<file path="src/rtl/regfile_wb_scheduler.sv">
// Arbitrates the register file's single write port between NUM_REQ writeback requesters and the JAL link write.
// Keeps a pending-write scoreboard for RAW stalls; define WB_SCHED_ROUND_ROBIN_EN for round-robin arbitration.
module regfile_wb_scheduler #(
  parameter int NUM_REQ = 3,
  parameter int DATA_W  = 32,
  parameter int ADDR_W  = 5
) (
  input  logic                      clk,
  input  logic                      rst_n,
  input  logic [NUM_REQ-1:0]        req_valid,
  input  logic [NUM_REQ*ADDR_W-1:0] req_addr,
  input  logic [NUM_REQ*DATA_W-1:0] req_data,
  output logic [NUM_REQ-1:0]        req_ready,
  input  logic                      jal_valid,
  input  logic [DATA_W-1:0]         jal_link,
  input  logic                      claim_valid,
  input  logic [ADDR_W-1:0]         claim_addr,
  input  logic [ADDR_W-1:0]         rs_addr,
  input  logic [ADDR_W-1:0]         rt_addr,
  output logic                      rs_busy,
  output logic                      rt_busy,
  output logic                      wr_en,
  output logic                      JumpAndLink,
  output logic [ADDR_W-1:0]         wr_addr,
  output logic [DATA_W-1:0]         wr_data,
  output logic [DATA_W-1:0]         link_addr
);

  localparam int NREG = 1 << ADDR_W;
  localparam logic [ADDR_W-1:0] LINK_REG = ADDR_W'(NREG - 1);

  logic [NUM_REQ-1:0] grant;
  logic               any_grant;
  logic [ADDR_W-1:0]  sel_addr;
  logic [DATA_W-1:0]  sel_data;
  logic [NREG-1:0]    pending;
  logic [NREG-1:0]    pending_nxt;

`ifdef WB_SCHED_ROUND_ROBIN_EN
  localparam int PTR_W = (NUM_REQ > 1) ? $clog2(NUM_REQ) : 1;

  logic [PTR_W-1:0] rr_ptr;
  logic [PTR_W-1:0] rr_ptr_nxt;
  logic             found;

  // First pass covers indices at or above the pointer, second pass wraps to the bottom.
  always_comb begin
    grant = '0;
    found = 1'b0;
    if (!jal_valid) begin
      for (int i = 0; i < NUM_REQ; i++) begin
        if (!found && req_valid[i] && (PTR_W'(i) >= rr_ptr)) begin
          grant[i] = 1'b1;
          found    = 1'b1;
        end
      end
      for (int i = 0; i < NUM_REQ; i++) begin
        if (!found && req_valid[i]) begin
          grant[i] = 1'b1;
          found    = 1'b1;
        end
      end
    end
  end

  always_comb begin
    rr_ptr_nxt = rr_ptr;
    for (int i = 0; i < NUM_REQ; i++) begin
      if (grant[i]) begin
        rr_ptr_nxt = (i == NUM_REQ - 1) ? '0 : PTR_W'(i + 1);
      end
    end
  end

  always_ff @(posedge clk or negedge rst_n) begin
    if (!rst_n) begin
      rr_ptr <= '0;
    end else begin
      rr_ptr <= rr_ptr_nxt;
    end
  end
`else
  logic found;

  always_comb begin
    grant = '0;
    found = 1'b0;
    if (!jal_valid) begin
      for (int i = 0; i < NUM_REQ; i++) begin
        if (!found && req_valid[i]) begin
          grant[i] = 1'b1;
          found    = 1'b1;
        end
      end
    end
  end
`endif

  assign any_grant = |grant;
  assign req_ready = rst_n ? grant : '0;

  always_comb begin
    sel_addr = '0;
    sel_data = '0;
    for (int i = 0; i < NUM_REQ; i++) begin
      if (grant[i]) begin
        sel_addr = req_addr[i*ADDR_W +: ADDR_W];
        sel_data = req_data[i*DATA_W +: DATA_W];
      end
    end
  end

  // Claims are applied after clears so a same-edge claim of the retiring register stays pending.
  always_comb begin
    pending_nxt = pending;
    if (jal_valid) begin
      pending_nxt[LINK_REG] = 1'b0;
    end else if (any_grant) begin
      pending_nxt[sel_addr] = 1'b0;
    end
    if (claim_valid) begin
      pending_nxt[claim_addr] = 1'b1;
    end
    pending_nxt[0] = 1'b0;
  end

  always_ff @(posedge clk or negedge rst_n) begin
    if (!rst_n) begin
      pending <= '0;
    end else begin
      pending <= pending_nxt;
    end
  end

  // wr_en stays high for the link write so the regfile's JAL bypass path fires.
  always_ff @(posedge clk or negedge rst_n) begin
    if (!rst_n) begin
      wr_en       <= 1'b0;
      JumpAndLink <= 1'b0;
      wr_addr     <= '0;
      wr_data     <= '0;
      link_addr   <= '0;
    end else if (jal_valid) begin
      wr_en       <= 1'b1;
      JumpAndLink <= 1'b1;
      wr_addr     <= LINK_REG;
      link_addr   <= jal_link;
    end else if (any_grant) begin
      wr_en       <= 1'b1;
      JumpAndLink <= 1'b0;
      wr_addr     <= sel_addr;
      wr_data     <= sel_data;
    end else begin
      wr_en       <= 1'b0;
      JumpAndLink <= 1'b0;
    end
  end

  // A write sitting in the output stage lands in the regfile this cycle, so it no longer blocks readers.
  assign rs_busy = (rs_addr != '0) && pending[rs_addr] && !(wr_en && (wr_addr == rs_addr));
  assign rt_busy = (rt_addr != '0) && pending[rt_addr] && !(wr_en && (wr_addr == rt_addr));

endmodule

</file>
<file path="config.mk">
export PLATFORM = ihp-sg13g2
export DESIGN_NAME = regfile_wb_scheduler
export DESIGN_NICKNAME = d
export VERILOG_FILES = /design/src/rtl/regfile_wb_scheduler.sv
export SDC_FILE = /design/constraint.sdc
export NUM_CORES = 1
export LEC_CHECK = 0
export CELL_PAD_IN_SITES_DETAIL_PLACEMENT = 0
export CELL_PAD_IN_SITES_GLOBAL_PLACEMENT = 1
export CORE_UTILIZATION = 53
export DETAILED_ROUTE_END_ITERATION = 7
export DONT_BUFFER_PORTS = 1
export GPL_TIMING_DRIVEN = 0
export HOLD_SLACK_MARGIN = 0.05
export PLACE_DENSITY_LB_ADDON = 0.1
export SETUP_SLACK_MARGIN = 0.5
export SYNTH_ARGS = -nofsm -noshare
export SYNTH_HDL_FRONTEND = slang
export SYNTH_SLANG_ARGS = --single-unit
</file>
<file path="constraint.sdc">
create_clock -name clk -period 1.91 [get_ports clk]
set_clock_uncertainty 0.05 [all_clocks]
set_input_delay 0.382 -clock clk [delete_from_list [all_inputs] [get_ports clk]]
set_output_delay 0.382 -clock clk [all_outputs]
set_load 0.02 [all_outputs]
</file>
After elaboration in Yosys (flattened, before gate mapping)
Index checks and enable logic that the tools add are counted.

Word-level logic and storage cells: 68. Bits of input ports: 165. Flip-flop bits (word level): 102. Output and inout bits: 76.

Multiplexer cells: 31. Reductions and logical operators: 19. Order comparisons: 6. Equal/unequal tests: 2. Bitwise gates (word level): 4.

Operators with widths (number): 32-bit two-way mux (5); 32-bit bitwise AND (1); 32-bit NOT (1); 32-bit bitwise OR (1); 31-bit two-way mux (1); 5-bit two-way mux (5); 5-bit by 6-bit < comparator with 1-bit output (second input constant) (4); 1-bit two-way mux (14); 1-bit binary-select mux with 5-bit select (2); 1-bit demux with 5-bit select (2); 5-bit equality test (2); 5-bit by 1-bit >= comparator with 1-bit output (second input constant) (2); 1-bit logical AND (10); 5-bit nonzero test (2); 3-bit two-way mux (2); 1-bit logical NOT (4); 3-bit OR reduction (1); 2-bit AND reduction (1); 2-bit nonzero test (1); 1-bit NOT (1).

Logic depth before layout (Yosys ltp)
Gate-level depths: netlist of run 1.

Word-level depth: 23. Mapped depth: 9. Mapped depth without buffers: 5.

Worst setup path after synthesis of run 1
OpenSTA, ideal clock, no wires.

Path kind: in2out. From: input rs_addr[0]. To: output rs_busy. Slack: 0.291 ns. Stages on the path: 5. Arrival: 1.187 ns. Path buffers: 1. Data required time: 1.478 ns. Path through: buf_1 mux4_1 or2_1 a22oi_1 o21ai_1.

Cells in the longest elaborated chain, start to end: 4. Elaborated cells on any way between the ends: 8. Those cells by class: 1 x eq/ne; 2 x mux; 5 x reduce/logical.

Ends and longest elaborated chain: from (decl) (RTL line 18) `input logic [ADDR_W-1:0] rs_addr,`; 1-bit binary-select mux with 5-bit select / 5-bit equality test (equally long branches) (RTL line 160) `assign rs_busy = (rs_addr != '0) && pending[rs_addr] && !(wr_en && (wr_addr == rs_addr));`; 1-bit two-way mux (not written as such) / 1-bit logical AND (equally long branches) (RTL line 160); 1-bit logical AND / 1-bit logical NOT (equally long branches) (RTL line 160); 1-bit logical AND * (RTL line 160); to (decl) (RTL line 20) `output logic rs_busy,`.

Every way passes the cells marked *; elsewhere a longest branch is shown, timed or not. The select of a mux whose other input is x is not followed.

Worst setup path after layout of run 1
Ends and elaborated chain as after synthesis.

==> results of run 1 <==
[metrics by stage]
stage,setup TNS (ns),std cells,instance area (um^2),hold WS [ns]
floorplan,0,592,10600,0.229
global placement,0,592,10600,0.251
detailed placement,-1.25,623,10900,0.253
CTS,0,658,12000,0.143
global route,0,687,12400,0.134
finish,0,687,12400,0.140
[cell type report]
class | count | area (um^2) | area share, %
Buffer | 52 | 826 | 6.65
Clock buffer | 17 | 749 | 6.03
Clock inverter | 10 | 54.4 | 0.438
Inverter | 36 | 209 | 1.68
Multi-Input combinational cell | 402 | 4780 | 38.5
Sequential cell | 102 | 5010 | 40.3
Timing Repair Buffer | 68 | 793 | 6.38
[kinds of logic after synthesis]
family          share of synthesized area (%)
buf+inv                                  7.14
compound gates                           14.8
simple gates                             18.2
mux                                      10.9
xor+xnor                                 1.38
flops                                    47.6
[critical path, stage by stage]
cell and delay (ns):
buf_8 0.06, buf_16 0.08, mux2_1 0.13, o21ai_1 0.08, a21oi_2 0.08, a22oi_1 0.10
o21ai_1 0.25
[report_power, final]
group | internal, mW | total, mW | switching, mW
logic | 0.374 | 0.663 | 0.289
registers | 3.22 | 3.48 | 0.260
clock network | 1.27 | 1.91 | 0.644
[sequential cells by signal (all words and copies together), names as in the netlist]
signal,flops
link_addr,32
wr_data,32
pending,31
wr_addr,5
JumpAndLink,1
wr_en,1
[synth_stat cells (all sizes together) (10+ instances only)]
cell type	instances
o21ai	38
a21o	16
nand2	31
a221oi	39
mux2	38
nor3	19
dfrbpq	102
buf	52
nor2	46
mux4	12
and2	48
a21oi	39
nor2b	10
inv	36
[layer usage]
metal   part of all wire [%]  vias up  wire length (um)
Metal1                     -     2384                 -
Metal2                    53     2330             13600
Metal3                    45       93             11700
Metal4                   2.0        2               522
Metal5                0.0077        -                 2
[worst paths after layout]
path	to	slack [ns]	cells past startpoint
max in group asynchronous	wr_data[21]$_DFFE_PN0P_	1.56	0
worst max register to register	wr_data[26]$_DFFE_PN0P_	1.31	2
worst max-delay path	rs_busy	0.31	7
worst min register to register	pending[11]$_DFF_PN0_	0.26	2
min in group clk	link_addr[6]$_DFFE_PN0P_	0.16	1
worst min-delay path	wr_data[25]$_DFFE_PN0P_	0.14	0
[what timing repair did]
action	in CTS	in global routing
endpoints found under the setup margin	58	29
hold buffers	1	0
pin swaps	14	18
gates resized for setup	54	17
hold endpoints to repair	1	0
setup buffers	7	28
==> results.cfg, run 1 <==
[power_and_ir_drop]
leakagePower_nw = 510
power.total_mw = 6.06
p_per_area_nw_per_um2 = 488
vdd_drop_max_mv = 8.35

[sta]
clock.fmax_mhz = 624
drv_slew = 0
slew-limit-headroom_pct = 86.7
rsz0062_at_grt = yes
worst_slack_ns = 0.307
setup_violations = 0
finalCritPeriodShare_pct = 83.9
drv_fanout = 1
worstMarginPinSlew_ns = 0.334
final_hold_viol_count = 0
fin_crit_ns = 1.60

[final_layout]
syn_to_final_growth_pct = 18.3
drive_above_1_share_pct = 14.7
final_cell_mix = dfrbpq_1 (94), buf_1 (68), inv_1 (45), and2_1 (45), nor2_1 (45)
utilization_pct = 65.1
diodes = 0
fill_cells = 919
final_common_cell = dfrbpq_1
nets = 844

[yosys]
syn_avg_cell_area_um2 = 17.7
syn_inst = 592
synth_top_cell_area_share_pct = 47.6
yosysTopAreaCell = dfrbpq_1
syn_area_um2 = 10500
synth_ff_type = dfrbpq_1
syn-num-nets = 757
ys_seq_area_share_pct = 47.6
synth_cell_types = 36
yosysWarnings = 1
synth_area_leaders = dfrbpq_1 (48%), mux2_1 (6.6%), a221oi_1 (5.4%), mux4_1 (4.4%), and2_1 (4.1%)
ys_seq_elements = 102

[route]
viasPerCell = 7.00
vias = 4809
wire_per_inst_um = 37.6
drcViolationCount = 0
drt_first_iter_violations = 320
ant_nets = 0
routed_wl_mm = 25.8
dr.pass1.iters = 4

[floorplan]
dieHeight_um = 176
io_pins = 241
tapCellCount = 0
start_util_pct = 55.0
rows = 36
core_area_um2 = 19100
dieWidth_um = 176
die-area_um2 = 30900

[global_route]
use_metal2_pct = 27.6
metal4_usage_pct = 0.293
grt_start_max_net_pins = 106
grt_pass1_wl_mm = 38.1
track_usage_pct = 11.1
grt-ovfl-total = 0
antenna_found_initial = 0
grt_pass1_vias = 4966
metal3_usage_pct = 17.5
busiest_layer = Metal2

[setup_path]
critPathCaptureType = primary output
path_max_fanout = 8
crit_arrival_ns = 1.17
r2r_start = wr_data[26]$_DFFE_PN0P_
timing.critical_path.from = rs_addr[0]
start_kind = input port
critPathKind = in2out
cp_data_required_time_ns = 1.48

[run]
cap_violations = 0

[cts]
cts_buffers = 17
insertion_delay_ns = 0.29
clockRootBuffer = buf_8
h-tree-depth = 4
cts_max_path_buffers = 2
cts_tree = built
cts_sinks = 102
clk_pin_slew_ns = 0.03

[placement]
place.gp.congestion = 0.627
place_ws_ns = -0.145
port_buffers = 0
dpl.hpwl_mm = 20.3

[worst_hold_path]
worstHoldPathType = in2async

[run_status]
violations = max-fanout violations
status = complete, but fails checks
Note: power is estimated with default switching activity, not from simulation.
==> inputs of run 2 (changes only) <==
- ABC_AREA: default -> 1
- CORE_UTILIZATION: 53 -> 47
- clock period: 1.91 -> 1.5 ns (I/O delays scaled with it)
==> results.cfg, run 2 <==
[run_status]
status = complete, but fails checks
violations = max-fanout violations

[route]
dr.pass1.iters = 4
drt_first_iter_violations = 278
wire_per_inst_um = 33.7
ant_nets = 0
viasPerCell = 6.39
vias = 5028
drcViolationCount = 0
routed_wl_mm = 26.6

[yosys]
syn-num-nets = 852
synth_ff_type = dfrbpq_1
synth.most_common_cell = nand2_1
synth_top_cell_area_share_pct = 49.5
yosysWarnings = 1
ys_seq_elements = 102
syn_area_um2 = 10100
ys_seq_area_share_pct = 49.5
ys_top_cells_by_count = nand2_1 (219), dfrbpq_1 (102), inv_1 (64)
synth_cell_types = 24
synth_area_leaders = dfrbpq_1 (49%), nand2_1 (16%), mux2_1 (5.7%), nand3_1 (5.3%), inv_1 (3.4%)
yosysTopAreaCell = dfrbpq_1
syn_avg_cell_area_um2 = 14.7
syn_inst = 687

[sta]
drv_slew = 0
finalSetupTns_ns = 0
drv_fanout = 1
rsz0062_at_grt = yes
slew-limit-headroom_pct = 72.7
finalCritPeriodShare_pct = 93.6
clock.fmax_mhz = 712
fin_crit_ns = 1.40
final_hold_viol_count = 0
worst_slack_ns = 0.0953
setup_violations = 0
hold_slack_ns = 0.0574
worstMarginPinSlew_ns = 0.683

[setup_path]
critPathKind = in2out
crit_arrival_ns = 1.05
cp_data_required_time_ns = 1.15
cp_top_family = simple AND/OR/NAND/NOR gates
cp_slowest_stage_delay_ns = 0.12
crit_chain = buf_8, buf_8, buf_8, nand2_1, nand3_1, nand3_1, nand3_1, nand2_1, nand2_1, nor2_2
worst-path-buf-inv = 3
critPathCaptureType = primary output
path_max_fanout = 8
cpMaxStageDelayCell = nor2_2
start_kind = input port

[power_and_ir_drop]
leakagePower_nw = 605
p_per_area_nw_per_um2 = 607
power.total_mw = 7.87
vdd_drop_max_mv = 38.4

[final_layout]
fill_cells = 1077
diodes = 0
final_cells = 787
syn_to_final_growth_pct = 28.5
drive_above_1_share_pct = 27.6
final_cell_mix = nand2_1 (154), dfrbpq_1 (88), nand2_2 (69)
largest_registers = link_addr: 32 flops, wr_data: 32 flops, pending: 31 flops
nets = 944
final_common_cell = nand2_1

[floorplan]
rows = 38
core_area_um2 = 21000
dieWidth_um = 182
io_pins = 241
tapCellCount = 0
dieHeight_um = 182
start_util_pct = 48.2
die-area_um2 = 33000

[global_route]
grt_pass1_wl_mm = 38.4
track_usage_pct = 10.4
grt-ovfl-total = 0
grt_start_max_net_pins = 104
grt_pass1_vias = 5065
antenna_found_initial = 0

[cts]
cts_tree = built
cts_buffers = 17
cts_max_path_buffers = 2
cts_sinks = 102
insertion_delay_ns = 0.29
clockRootBuffer = buf_8
clk_pin_slew_ns = 0.03
h-tree-depth = 4

[placement]
dp.cells = 707
dpl.hpwl_mm = 20.4
port_buffers = 0
place.gp.congestion = 0.613
place_ws_ns = -0.353

[worst_hold_path]
worstHoldPathType = in2async

[run]
cap_violations = 0
run 2: what timing repair did:
action,in CTS,in global routing
endpoints found under the hold margin,1,0
resized for setup,65,130
endpoints found under the setup margin,89,88
setup buffers,27,20
hold buffers,1,0
pin swaps,33,67
run 2: layer usage:
metal / track usage (%) / vias up / wire, um
Metal1: - / 2522 / -
Metal2: 25.0 / 2369 / 13600
Metal3: 17.2 / 135 / 12200
Metal4: 0.0954 / 2 / 810
Metal5: 0 / - / 3
run 2: path summary, 6_finish.rpt:
kind / end / from / depth (start not counted) / slack, ns
max: rs_busy / rs_addr[1] / 10 / 0.1
min: wr_data[5]$_DFFE_PN0P_ / rst_n / 0 / 0.06
max reg2reg: wr_addr[3]$_DFFE_PN0P_ / wr_addr[3]$_DFFE_PN0P_ / 2 / 0.88
min reg2reg: pending[23]$_DFF_PN0_ / pending[23]$_DFF_PN0_ / 2 / 0.24
max in group asynchronous: pending[3]$_DFF_PN0_ / rst_n / 0 / 1.27
min in group clk: link_addr[22]$_DFFE_PN0P_ / jal_link[22] / 1 / 0.08
run 2: cell families after synthesis:
kind of cell,after synthesis,synth area share (%)
buffers and inverters,97,6.11
DFF,102,49.5
and+or+nand+nor,381,30.3
xor gates and xnor gates,5,0.719
AOI/OAI and AO/OA,70,7.63
muxes,32,5.75
run 2: stage by stage:
step	util, %	area (um^2)
after floorplan	-	10500
after global placement	50.1	10500
after detailed placement	50.8	10600
after CTS	57.4	12000
after global routing	61.9	13000
final	61.9	13000
run 2: final cells by class:
type                    instances  area (um^2)  share of cell area (%)
flip-flops and latches        102         5020                    38.7
clock buffers                  17          749                    5.77
repair buffers                 73         1210                    9.31
plain buffers                  27          686                    5.28
inverters                      70          474                    3.65
multi-input cells             488         4790                    36.9
clock inverters                10         54.4                   0.419
run 2: power by group:
part / internal [mW] / switching (mW) / total, mW
registers: 4.16 / 0.328 / 4.49
clock network: 1.62 / 0.813 / 2.43
logic: 0.488 / 0.466 / 0.954
total: 6.27 / 1.61 / 7.87
==> inputs of run 3 (changes only) <==
- PLACE_DENSITY: default -> 0.93
- PLACE_DENSITY_LB_ADDON: 0.1 -> default
- SETUP_SLACK_MARGIN: 0.5 -> 0.02
==> results.cfg, run 3 (same netlist as run 2, synthesis figures left out) <==
[run_status]
status = complete, but fails checks
violations = max-fanout violations

[floorplan]
core_area_um2 = 21000
start_util_pct = 48.2
dieWidth_um = 182
rows = 38
dieHeight_um = 182
die-area_um2 = 33000
tapCellCount = 0
io_pins = 241

[sta]
rsz0062_at_grt = yes
setup_violations = 0
final_hold_viol_count = 0
hold_slack_ns = 0.0582
fin_crit_ns = 1.44
worstMarginPinSlew_ns = 0.650
clock.fmax_mhz = 694
drv_fanout = 1
slew-limit-headroom_pct = 74.1
drv_slew = 0
finalCritPeriodShare_pct = 96.0

[cts]
h-tree-depth = 4
cts_sinks = 102
cts_buffers = 17
cts_tree = built
insertion_delay_ns = 0.29
clockRootBuffer = buf_8
clk_pin_slew_ns = 0.03
cts_max_path_buffers = 2

[placement]
place_area_um2 = 10300
dp.cells = 708
place.gp.congestion = 0.638
port_buffers = 0
dpl.hpwl_mm = 20.6

[setup_path]
crit_arrival_ns = 1.09
path_max_fanout = 8
timing.rr.end = wr_addr[3]$_DFFE_PN0P_
crit_chain = buf_8, buf_4, nor2_2, nand2_2, buf_2, buf_4, buf_2, buf_4, nor2_2
start_kind = input port
r2r_start = wr_addr[3]$_DFFE_PN0P_
ff2ff_path_depth = 2
critPathCaptureType = primary output
cp_data_required_time_ns = 1.15
cp_slowest_stage_delay_ns = 0.11
reg2reg_slack_ns = 0.85
critPathMostFrequentCell = buf_4
cpMaxStageDelayCell = nor2_2
critPathKind = in2out

[route]
dr.pass1.iters = 5
viasPerCell = 6.78
vias = 5032
wire_per_inst_um = 34.2
drcViolationCount = 0
drt_first_iter_violations = 394
ant_nets = 0
routed_wl_mm = 25.4

[final_layout]
nets = 899
diodes = 0
final_cells = 742
fill_cells = 1170
final_common_cell = nand2_1
final_cell_mix = nand2_1 (216), dfrbpq_1 (94), inv_1 (67)
syn_to_final_growth_pct = 12.9
drive_above_1_share_pct = 11.9
stdcell_area_um2 = 11400
largest_registers = link_addr: 32 flops, wr_data: 32 flops, pending: 31 flops
utilization_pct = 54.4

[global_route]
grt_pass1_wl_mm = 37.4
grt_start_max_net_pins = 104
grt_pass1_vias = 5040
antenna_found_initial = 0
track_usage_pct = 10.1
grt-ovfl-total = 0

[power_and_ir_drop]
vdd_drop_max_mv = 14.8
p_per_area_nw_per_um2 = 670
pwr-share-seq_pct = 58.7
clkPwrFrac_pct = 31.7
leakagePower_nw = 666
internal_power_mw = 6.10
comb_power_share_pct = 9.6
swShare_pct = 20.1
power.total_mw = 7.63
p_switching_mw = 1.53

[worst_hold_path]
worstHoldPathType = in2async

[run]
cap_violations = 0
-- run 3: changes by cell type in the layout (fill, tap and decap cells not counted), moves of 3 or more --
cell      before  now
nor2_2        21   15
buf_16        35   16
nand2_2       69    7
dfrbpq_1      88   94
dfrbpq_2      14    8
nor2b_1       28   32
nor2b_2        5    1
inv_4          9    4
inv_1         59   67
buf_2         19    4
nor2_1        11   17
buf_8         22   10
nand2_1      154  216
buf_4          8   11
-- run 3: power groups by stage --
stage | registers, mW | logic, mW | clock network, mW
after floorplan | 4.40 | 0.531 | 0
after global placement | 4.49 | 0.634 | 0
after detailed placement | 4.49 | 0.683 | 0
after CTS | 4.47 | 0.702 | 2.45
after global routing | 4.52 | 0.821 | 2.55
final | 4.48 | 0.735 | 2.42
-- run 3: per-layer routing --
layer   vias up  GRT usage, %  wire length (um)
Metal1     2425             -                 -
Metal2     2434          24.5             12600
Metal3      173          16.7             11900
Metal4        0        0.0681               928
Metal5        -             0                 0
-- run 3: worst max path at each step --
| stage | start | endpoint | cells after the start |
|---|---|---|---|
| 5_1_grt | rt_addr[1] | rt_busy | 11 |
| 2_1_floorplan | rt_addr[1] | rt_busy | 10 |
| 3_3_place_gp | rt_addr[1] | rt_busy | 10 |
| 4_1_cts | jal_valid | req_ready[2] | 9 |
| 3_5_place_dp | jal_valid | req_ready[2] | 9 |
| 6_report | jal_valid | req_ready[2] | 9 |
-- run 3: cell type report --
type,count,area (um^2),share of cell area [%]
multi-input cells,488,4530,39.7
repair buffers,28,328,2.88
plain buffers,27,314,2.75
flip-flops and latches,102,5010,44.0
inverters,70,419,3.68
clock inverters,10,54.4,0.477
clock buffers,17,749,6.57
-- run 3: critical path: cells and delay by family --
| kind | cells | cell delay (ns) |
|---|---|---|
| AND/OR/NAND/NOR | 3 | 0.24 |
| buffers and inverters | 6 | 0.54 |
-- run 3: repair_timing --
item                                   4_1_cts  5_1_grt
endpoints found under the hold margin        1        0
setup buffers                                2        0
hold buffers                                 1        0
pin swaps                                    5       12
gates resized for setup                     37       33
setup endpoints to repair                    6        6
-- run 3: stage by stage --
stage | worst slack [ns] | TNS (ns)
2_1_floorplan | 0.104 | 0
5_1_grt | -0.0242 | -0.0242
3_3_place_gp | -0.0939 | -0.184
6_report | 0.0599 | 0
3_5_place_dp | -0.405 | -9.15
4_1_cts | 0.0153 | 0
